File: config.mk
export PLATFORM = ihp-sg13g2
export DESIGN_NAME = multicycle_sequencer
export DESIGN_NICKNAME = d
export VERILOG_FILES = /design/src/rtl/multicycle_sequencer.sv
export SDC_FILE = /design/constraint.sdc
export NUM_CORES = 1
export LEC_CHECK = 0
export BUFFER_PORTS_ARGS = -buffer_cell sg13g2_buf_2
export CORE_AREA = 17 17 132 135
export CTS_CLUSTER_SIZE = 5
export DETAILED_ROUTE_END_ITERATION = 8
export DIE_AREA = 0 0 149 152
export GPL_TIMING_DRIVEN = 0
export MAX_ROUTING_LAYER = Metal4
export SYNTH_ARGS = -nofsm -noshare
export SYNTH_HDL_FRONTEND = slang
export SYNTH_SLANG_ARGS = --single-unit
File: constraint.sdc
create_clock -name clk -period 2.25 [get_ports clk]
set_input_delay 0.45 -clock clk [delete_from_list [all_inputs] [get_ports clk]]
set_output_delay 0.45 -clock clk [all_outputs]
set_load 0.05 [all_outputs]
File: src/rtl/multicycle_sequencer.sv
// multicycle_sequencer
//
// Control sequencer for a non-pipelined RV32-style core. It steps each
// instruction through FETCH, DECODE, EXEC and then, depending on the
// instruction, MEM and/or WB. It raises the datapath strobes for each step
// and counts retired instructions.
//
// state | meaning
// ------+-------------------------------------------------------------
//   0   | FETCH  : request instruction, load IR when imem_ready
//   1   | DECODE : capture opcode, check legality
//   2   | EXEC   : ALU / branch compare; B retires here
//   3   | MEM    : data access, hold until dmem_ready; SW retires here
//   4   | WB     : register write, instruction retires
//   5   | HALT   : illegal opcode seen, terminal until rst
//  6-7  | unused : recover to FETCH on the next edge
//
// Ports
//   clk          in   single clock, rising edge
//   rst          in   asynchronous active-high reset
//   opcode       in   instruction[6:0] from the instruction register
//   branch_taken in   branch comparator result (used in EXEC only)
//   imem_ready   in   instruction memory data valid (used in FETCH only)
//   dmem_ready   in   data memory access complete (used in MEM only)
//   imem_req     out  instruction fetch request
//   ir_we        out  instruction register load strobe
//   dmem_req     out  data memory access request
//   dmem_we      out  data memory write qualifier (valid with dmem_req)
//   reg_we       out  register file write strobe
//   pc_we        out  PC update strobe, one pulse per instruction
//   pc_sel       out  1 = jump/branch target, 0 = PC+4
//   illegal      out  sticky illegal-opcode flag
//   state        out  current state code
//   instret      out  retired-instruction counter (wraps silently)

module multicycle_sequencer (
  input  logic        clk,
  input  logic        rst,
  input  logic [6:0]  opcode,
  input  logic        branch_taken,
  input  logic        imem_ready,
  input  logic        dmem_ready,
  output logic        imem_req,
  output logic        ir_we,
  output logic        dmem_req,
  output logic        dmem_we,
  output logic        reg_we,
  output logic        pc_we,
  output logic        pc_sel,
  output logic        illegal,
  output logic [2:0]  state,
  output logic [31:0] instret
);

  typedef enum logic [2:0] {
    S_FETCH  = 3'd0,
    S_DECODE = 3'd1,
    S_EXEC   = 3'd2,
    S_MEM    = 3'd3,
    S_WB     = 3'd4,
    S_HALT   = 3'd5
  } state_t;

  localparam logic [6:0] OP_R    = 7'b0110011;
  localparam logic [6:0] OP_I    = 7'b0010011;
  localparam logic [6:0] OP_LW   = 7'b0000011;
  localparam logic [6:0] OP_SW   = 7'b0100011;
  localparam logic [6:0] OP_B    = 7'b1100011;
  localparam logic [6:0] OP_JALR = 7'b1100111;
  localparam logic [6:0] OP_JAL  = 7'b1101111;
  localparam logic [6:0] OP_LUI  = 7'b0110111;

  state_t      state_q;
  state_t      state_d;
  logic [6:0]  op_q;
  logic        illegal_q;
  logic [31:0] instret_q;

  logic        opcode_legal;
  logic        op_is_lw;
  logic        op_is_sw;
  logic        op_is_b;
  logic        op_is_jump;
  logic        retire;

  always_comb begin
    opcode_legal = 1'b0;
    case (opcode)
      OP_R, OP_I, OP_LW, OP_SW, OP_B, OP_JALR, OP_JAL, OP_LUI: opcode_legal = 1'b1;
      default:                                                 opcode_legal = 1'b0;
    endcase
  end

  assign op_is_lw   = (op_q == OP_LW);
  assign op_is_sw   = (op_q == OP_SW);
  assign op_is_b    = (op_q == OP_B);
  assign op_is_jump = (op_q == OP_JAL) || (op_q == OP_JALR);

  // Next-state logic.
  always_comb begin
    state_d = S_FETCH;
    case (state_q)
      S_FETCH:  state_d = imem_ready ? S_DECODE : S_FETCH;
      S_DECODE: state_d = opcode_legal ? S_EXEC : S_HALT;
      S_EXEC: begin
        if (op_is_lw || op_is_sw) state_d = S_MEM;
        else if (op_is_b)         state_d = S_FETCH;
        else                      state_d = S_WB;
      end
      S_MEM: begin
        if (!dmem_ready)   state_d = S_MEM;
        else if (op_is_sw) state_d = S_FETCH;
        else               state_d = S_WB;
      end
      S_WB:     state_d = S_FETCH;
      S_HALT:   state_d = S_HALT;
      default:  state_d = S_FETCH;
    endcase
  end

  // Retire happens on the edge that leaves the retiring state. A store has
  // no WB step, so its retire is the MEM cycle that sees dmem_ready; that
  // is the one place the retire depends on an input, in the same way that
  // ir_we depends on imem_ready.
  always_comb begin
    retire = 1'b0;
    case (state_q)
      S_EXEC:  retire = op_is_b;
      S_MEM:   retire = op_is_sw && dmem_ready;
      S_WB:    retire = 1'b1;
      default: retire = 1'b0;
    endcase
  end

  // Output decode. Everything is forced low while rst is high so that the
  // FETCH reset state does not present a fetch request during reset.
  always_comb begin
    imem_req = 1'b0;
    ir_we    = 1'b0;
    dmem_req = 1'b0;
    dmem_we  = 1'b0;
    reg_we   = 1'b0;
    pc_we    = 1'b0;
    pc_sel   = 1'b0;
    if (!rst) begin
      case (state_q)
        S_FETCH: begin
          imem_req = 1'b1;
          ir_we    = imem_ready;
        end
        S_EXEC: begin
          pc_we  = retire;
          // The comparator result seen in EXEC is the one the PC update
          // on this edge uses.
          pc_sel = retire && branch_taken;
        end
        S_MEM: begin
          dmem_req = 1'b1;
          dmem_we  = op_is_sw;
          pc_we    = retire;
        end
        S_WB: begin
          reg_we = 1'b1;
          pc_we  = 1'b1;
          pc_sel = op_is_jump;
        end
        default: begin
          imem_req = 1'b0;
        end
      endcase
    end
  end

  always_ff @(posedge clk or posedge rst) begin
    if (rst) begin
      state_q   <= S_FETCH;
      op_q      <= 7'd0;
      illegal_q <= 1'b0;
      instret_q <= 32'd0;
    end else begin
      state_q <= state_d;
      if (state_q == S_DECODE) begin
        op_q <= opcode;
        if (!opcode_legal) illegal_q <= 1'b1;
      end
      if (retire) instret_q <= instret_q + 32'd1;
    end
  end

  assign illegal = illegal_q;
  assign state   = state_q;
  assign instret = instret_q;

endmodule
=== After elaboration in Yosys (flattened, before gate mapping) ===
Index checks and enable logic that the tools add are counted.

* Flip-flop bits (word level): 43
* Input port bits: 12
* Output and inout port bits: 43
* Logic and storage cells: 55

* $add $sub $neg: 1
* Equal/unequal tests: 18
* Multiplexer cells: 23
* Bitwise operators: 1
* Reductions and logical operators: 8

{| class="wikitable"
|+ Operator list
! operator !! number
|-
| $eq A7 B7 Y1 const B || 6
|-
| $add A32 B1 Y32 const B || 1
|-
| $eq A7 B6 Y1 const B || 4
|-
| $mux W3 || 5
|-
| $pmux W3 S5 || 1
|-
| $eq A7 B2 Y1 const B || 2
|-
| $mux W1 || 14
|-
| $reduce_or A8 Y1 || 1
|-
| $eq A7 B5 Y1 const B || 1
|-
| $eq A3 B2 Y1 const B || 2
|-
| $eq A3 B3 Y1 const B || 2
|-
| $pmux W1 S2 || 2
|-
| $eq A3 B1 Y1 const B || 1
|-
| $logic_not A3 Y1 || 1
|-
| $pmux W1 S3 || 1
|-
| $logic_and A1 B1 Y1 || 2
|-
| $logic_or A1 B1 Y1 || 2
|-
| $reduce_and A2 Y1 || 1
|-
| $reduce_or A2 Y1 || 1
|-
| $not A1 Y1 || 1
|}

=== Depth between registers and ports, before layout ===
Gate-level depths: netlist of run 1.

* Depth in word-level cells: 6
* Depth in mapped cells: 6
* Gate-level depth less buffers: 5

=== Worst setup path before layout of run 1 ===
OpenSTA, ideal clock, no wires.

* Path type: reg-to-output
* Start: reg state_q[0] (netlist: state[0])
* End: out dmem_we
* Data arrival time: 1,525 ps
* Required time: 1,800 ps
* Slack: 275 ps
* Cell stages (with the launch flop): 4
* Path buffers: 0
* Path through: dfrbpq_1 > inv_1 > nor3_1 > and4_1

* Cells in the longest elaborated chain, start to end: 3

{| class="wikitable"
|+ Ends and longest elaborated chain
! element !! RTL line !! source
|-
| start, declared || 73 || <nowiki>state_t state_q;</nowiki>
|-
| start signal, assigned || 181 || <nowiki>state_q <= state_d;</nowiki>
|-
| $eq A3 B2 Y1 || 146 || <nowiki>case (state_q)</nowiki>
|-
| $mux W1 || 146 ||
|-
| $mux W1 || 145 || <nowiki>if (!rst) begin</nowiki>
|-
| end, declared || 46 || <nowiki>output logic dmem_we,</nowiki>
|}

No other way between the ends.

=== Worst setup path after layout of run 1 ===
* Start: reg op_q[4]
* End: out pc_sel

* Cells in the longest elaborated chain, start to end: 6
* Elaborated cells on any way between the ends: 10
* Those cells by class: 4 x eq/ne; 3 x mux; 3 x reduce/logical

{| class="wikitable"
|+ Ends and longest elaborated chain
! element !! RTL line !! source
|-
| start, declared || 75 || <nowiki>logic [6:0] op_q;</nowiki>
|-
| start signal, assigned || 183 || <nowiki>op_q <= opcode;</nowiki>
|-
| $eq A7 B6 Y1 || 95 || <nowiki>assign op_is_sw = (op_q == OP_SW);</nowiki>
|-
| $logic_and A1 B1 Y1 || 129 || <nowiki>S_MEM: retire = op_is_sw && dmem_ready;</nowiki>
|-
| $pmux W1 S3 || 127 || <nowiki>case (state_q)</nowiki>
|-
| $logic_and A1 B1 Y1 || 155 || <nowiki>pc_sel = retire && branch_taken;</nowiki>
|-
| $pmux W1 S2 * || 146 ||
|-
| $mux W1 * || 145 ||
|-
| end, declared || 49 || <nowiki>output logic pc_sel,</nowiki>
|}

Every way passes the cells marked *; elsewhere a longest branch is shown, timed or not.

==> results of run 1 <==
==> power groups by stage <==
stage | clock network, mW | logic [mW] | registers, mW
final | 0.329 | 0.585 | 1.28
after global routing | 0.374 | 0.641 | 1.29
after CTS | 0.344 | 0.596 | 1.28
after detailed placement | 0 | 0.593 | 1.29
after global placement | 0 | 0.543 | 1.31
after floorplan | 0 | 0.285 | 1.40
==> metrics by stage <==
stage	power [mW]	util	cells	instance area [sq um]
floorplan	1.69	-	209	3840
detailed placement	1.89	0.342	279	4440
global route	2.31	0.354	293	4600
global placement	1.85	0.333	263	4330
CTS	2.22	0.354	293	4600
finish	2.19	0.354	293	4600
==> area by class of cell <==
cell class	count	area, sq um	share of cell area
buffer	6	54.4	0.0118
clock buffer	9	131	0.0284
clock inverter	5	27.2	0.00591
inverter	16	87.1	0.0189
multi-input combinational	144	1590	0.345
sequential	43	2110	0.458
timing repair buffer	70	606	0.132
==> state kept, by name (all words and copies together), names as in the netlist <==
signal	cells
instret	32
op_q	7
state	3
illegal	1
==> worst reg2reg max path, stage by stage, from the launching register on <==
cell	delay, ns
dfrbpq_1	0.18
nand3b_1	0.20
nor4_2	0.19
a21oi_1	0.13
buf_4	0.11
buf_1	0.15
nor4_1	0.23
xor2_1	0.15
==> cells by family (layout without fill, tap and decap cells) <==
logic type / count (synthesis) / in the layout / share of synthesized area
buffers and inverters: 22 / 106 / 0.0369
and+or+nand+nor: 92 / 92 / 0.230
DFF: 43 / 43 / 0.549
muxes: 6 / 6 / 0.0284
xor gates and xnor gates: 32 / 32 / 0.121
AOI/OAI and AO/OA: 14 / 14 / 0.0350
==> cell usage in the layout, fill, tap and decap left out <==
| cell type | Yosys | layout |
|---|---|---|
| a21oi_1 | 4 | 4 |
| inv_1 | 16 | 21 |
| mux2_1 | 6 | 6 |
| buf_2 | 2 | 56 |
| xnor2_1 | 15 | 15 |
| or4_1 | 1 | 1 |
| dfrbpq_1 | 43 | 43 |
| nor4_1 | 8 | 8 |
| buf_4 | 1 | 10 |
| nand2b_2 | 1 | 1 |
| nor4_2 | 1 | 1 |
| nor2_1 | 15 | 15 |
| a21o_1 | 2 | 2 |
| nand3_1 | 9 | 9 |
| nand4_1 | 11 | 11 |
| nand2b_1 | 5 | 5 |
| nand3b_1 | 2 | 2 |
| xor2_1 | 17 | 17 |
| or2_1 | 1 | 1 |
| nor2b_1 | 5 | 5 |
| and4_1 | 3 | 3 |
| o21ai_1 | 8 | 8 |
| nor3_1 | 17 | 17 |
| nand2_1 | 10 | 10 |
| or3_1 | 1 | 1 |
| buf_1 | 3 | 19 |
| and2_1 | 1 | 1 |
| nor3_2 | 1 | 1 |
==> per-layer routing <==
layer / share of wire / track usage
Metal2: 0.54 / 0.124
Metal3: 0.44 / 0.0740
Metal4: 0.022 / 0.000196
Metal5: 0 / -
==> final timing paths <==
check | end | slack (ns) | cells past startpoint
min in group asynchronous | instret[11] | 0.68 | 3
max in group asynchronous | op_q[2] | 1.12 | 5
hold reg to reg | instret[31] | 0.28 | 1
hold / removal | instret[31] | 0.28 | 1
setup / recovery | pc_sel | 0.27 | 7
setup reg to reg | instret[29] | 0.77 | 7
==> impl_metrics.tcl, run 1 <==
set metrics [dict create \
    hp-start "instret[31]" \
    clk_latency_ns 0.23 \
    setup_slack_ns 0.269 \
    design.die.area_sq_um 22600 \
    peakVddDrop_mv 5.01 \
    synth_top_cell_by_area "dfrbpq_1" \
    num-nets-final 302 \
    start_util 0.295 \
    maxSlewHeadroom 0.901 \
    grt_pass1_vias 1854 \
    area_growth_pct 19.9 \
    diodes 0 \
    clk_pin_slew_ns 0.04 \
    fill_cells 851 \
    rr_startpoint "op_q[4]" \
    cp.required_ns 1.80 \
    metal2_length_mm 4.18 \
    die_h_um 152 \
    synth_top_area_frac 0.549 \
    cts_tree "built" \
    rsz0062_at_grt "no" \
    crit_family "buffers and inverters" \
    crit_path_start "op_q[4]" \
    drtPass1Iterations 4 \
    cellPowerDensity_nw_per_um2 476 \
    crit_chain "nand3b_1 > nor4_2 > a21oi_1 > buf_2 > buf_1 > o21ai_1 > buf_2" \
    die_width_um 149 \
    fmax_mhz 505 \
    post-synth-top-count-cell "dfrbpq_1" \
    finalSetupViolCount 0 \
    grt_pass1_wl_mm 12.4 \
    worst-setup-path-type "register to primary output" \
    setup_tns_ns 0 \
    cts_resized 0 \
    period_minus_slack_ns 1.98 \
    drt_iter0_markers 137 \
    leakagePower_nw 543 \
    metal4_wirelength_um 167 \
    crit_path_frequent_cell "buf_2" \
    hold_buffers 0 \
    cts_made_buffers 9 \
    cts-root-buf "buf_4" \
    fin_crit_sh 0.881 \
    yosys_warnings 1 \
    netlist_area_sq_um 3840 \
    status "finished clean" \
    path_buf_inv 3 \
    ioPinCount 55 \
    pwr-share-clk 0.150 \
    coreArea_sq_um 13000 \
    cts_max_level 3 \
    worstSetupEndpointType "primary output" \
    routed_via_density 6.00 \
    place_congestion 0.594 \
    dp_hpwl_mm 6.08 \
    p_sw_frac 0.287 \
    clock-sinks 43 \
    share_comb_of_total_power 0.267 \
    hold_viol 0 \
    drive_above_1_share 0.235 \
    grt_max_degree 9 \
    cpPeakStageDelay_ns 0.20 \
    grt_util_all_layers 0.0666 \
    grt_overflow_total 0 \
    synthCells 209 \
    cp_slowest_cell "nand3b_1" \
    synth_commonest_cells "dfrbpq_1 (43), nor3_1 (17), xor2_1 (17)" \
    vias 1758 \
    ys_types 28 \
    power.switching_mw 0.628 \
    rows 30 \
    synth-seq-area-share 0.549 \
    portBuffers 54 \
    crit_arrival_ns 1.53 \
    synthFlopType "dfrbpq_1" \
    mappedNetlistNets 221 \
    finalClockSkew_ns 0.00698 \
    crit_path_max_fanout 8 \
    intPower_mw 1.56 \
    pre_cts_ws_ns 0.383 \
    routed_wl_mm 7.70 \
    maxCapViolations 0 \
    post-cts-setup-buffers 0 \
    p_seq_frac 0.583 \
    worstMarginPinSlew_ns 0.248 \
    synth.area.top_cells "dfrbpq_1 (55%), xor2_1 (6.4%), xnor2_1 (5.7%), nor3_1 (4.0%), nand4_1 (3.1%)" \
    grt_antenna_before_repair 0 \
    ys_ff_latch 43 \
    syn_area_per_cell_sq_um 18.4 \
    hp-class "register to register" \
    drv_fanout 0 \
    clock_path_buffers 2 \
    avgRoutedWirePerCell_um 26.3 \
    ant_nets 0 \
    drc 0 \
    route.metal3.wl_mm 3.35 \
    fin_hold_ws_ns 0.282 \
    critPathLaunchType "register" \
    drv_slew 0 \
    tapCellCount 0 \
]
Note: power is estimated with default switching activity, not from simulation.
==> inputs of run 2 (changes only) <==
PLACE_DENSITY = 0.6   (was default)
==> impl_metrics.tcl, run 2 (synthesis results as in run 1) <==
set metrics [dict create \
    status "finished clean" \
    fin_crit_sh 0.886 \
    cpPeakStageDelay_ns 0.20 \
    fmax_mhz 502 \
    placed_area_sq_um 4440 \
    ant_nets 0 \
    cts_resized 0 \
    setup_slack_ns 0.256 \
    critPathLaunchType "register" \
    finalInstanceArea_sq_um 4590 \
    coreArea_sq_um 13000 \
    crit_chain "nand3b_1 > nor4_2 > a21oi_1 > buf_2 > buf_1 > o21ai_1 > buf_2" \
    hold_depth 2 \
    rsz0062_at_grt "no" \
    drc 0 \
    rr_startpoint "instret[0]" \
    grt_pass1_wl_mm 12.3 \
    drive_above_1_share 0.236 \
    setup_tns_ns 0 \
    final_cell_mix "buf_2 (56), dfrbpq_1 (43), inv_1 (21)" \
    peakVddDrop_mv 3.88 \
    cp.required_ns 1.80 \
    worst-setup-path-type "register to primary output" \
    grt_antenna_before_repair 0 \
    tapCellCount 0 \
    cts_tree "built" \
    clock_path_buffers 2 \
    crit_path_max_fanout 8 \
    grt_pass1_vias 1876 \
    portBuffers 54 \
    r2r_end "instret[26]" \
    share_comb_of_total_power 0.270 \
    hold_buffers 0 \
    drv_fanout 0 \
    grt_max_degree 9 \
    r2r_cells 8 \
    path_buf_inv 3 \
    r2r_setup_slack_ns 0.76 \
    hp-class "register to register" \
    leakagePower_nw 547 \
    maxCapViolations 0 \
    clock-sinks 43 \
    hold_viol 0 \
    cellPowerDensity_nw_per_um2 479 \
    drv_slew 0 \
    avgRoutedWirePerCell_um 26.4 \
    p_sw_frac 0.291 \
    diodes 0 \
    finalClockSkew_ns 0.00628 \
    hp-start "op_q[4]" \
    num-nets-final 301 \
    maxSlewHeadroom 0.901 \
    clk_pin_slew_ns 0.04 \
    die_h_um 152 \
    rows 30 \
    crit_path_frequent_cell "buf_2" \
    place_congestion 0.652 \
    cts_made_buffers 9 \
    drt_iter0_markers 80 \
    power.switching_mw 0.640 \
    ioPinCount 55 \
    intPower_mw 1.56 \
    worstMarginPinSlew_ns 0.248 \
    pre_cts_ws_ns 0.385 \
    vias 1703 \
    start_util 0.295 \
    pwr-share-clk 0.149 \
    final_common_cell "buf_2" \
    finalSetupViolCount 0 \
    crit_arrival_ns 1.54 \
    cts-root-buf "buf_4" \
    p_seq_frac 0.581 \
    largest_register_ffs 32 \
    grt_overflow_total 0 \
    worstSetupEndpointType "primary output" \
    hold_end "op_q[4]" \
    cp_slowest_cell "nand3b_1" \
    routed_via_density 5.83 \
    dp_hpwl_mm 6.10 \
    crit_family "buffers and inverters" \
    period_minus_slack_ns 1.99 \
    die_width_um 149 \
    drtPass1Iterations 4 \
    cts_max_level 3 \
    grt_util_all_layers 0.0679 \
    design.die.area_sq_um 22600 \
    post-cts-setup-buffers 0 \
    clk_latency_ns 0.23 \
    area_growth_pct 19.7 \
    routed_wl_mm 7.71 \
]
## run 2: per-stage QoR
step            util  total power [mW]  hold slack, ns  std cells
4_1_cts        0.353              2.22           0.286        292
2_1_floorplan      -              1.69           0.260        209
6_report       0.353              2.20           0.284        292
3_5_place_dp   0.341              1.89           0.274        278
3_3_place_gp   0.333              1.86           0.268        263
5_1_grt        0.353              2.32           0.296        292
## run 2: worst reg2reg max path: cells and delay by family, from the launching register on
family | cells | stage delay, ns
XOR/XNOR | 1 | 0.13
buffers and inverters | 3 | 0.44
flip-flops | 1 | 0.20
AND/OR/NAND/NOR | 4 | 0.62
## run 2: how the worst max path moves through the flow
| stage | from | end | slack [ns] | cells after the start |
|---|---|---|---|---|
| after floorplan | state[0] | dmem_we | 0.27 | 3 |
| after global placement | rst | instret[12] | 0.42 | 2 |
| after detailed placement | dmem_ready | pc_sel | 0.39 | 8 |
| after CTS | op_q[4] | pc_sel | 0.21 | 7 |
| after global routing | op_q[0] | pc_sel | 0.08 | 7 |
| final | op_q[4] | pc_sel | 0.26 | 7 |
## run 2: layout make-up
cell class | count | area [sq um]
Buffer | 6 | 54.4
Clock buffer | 9 | 131
Clock inverter | 5 | 27.2
Fill cell | 830 | 8420
Inverter | 16 | 87.1
Multi-Input combinational cell | 144 | 1590
Sequential cell | 43 | 2110
Timing Repair Buffer | 69 | 599
## run 2: power by group through the flow
stage                     combinational, mW  clock [mW]  sequential [mW]
after floorplan                       0.285           0             1.40
after global placement                0.547           0             1.31
after detailed placement              0.601           0             1.29
after CTS                             0.602       0.342             1.28
after global routing                  0.653       0.376             1.29
final                                 0.594       0.328             1.28
## run 2: metal layers
layer | up-vias | track usage | routed length (um)
Metal5 | - | - | 0
Metal4 | 0 | 0 | 57
Metal3 | 10 | 0.0875 | 3730
Metal2 | 776 | 0.111 | 3920
Metal1 | 917 | - | -
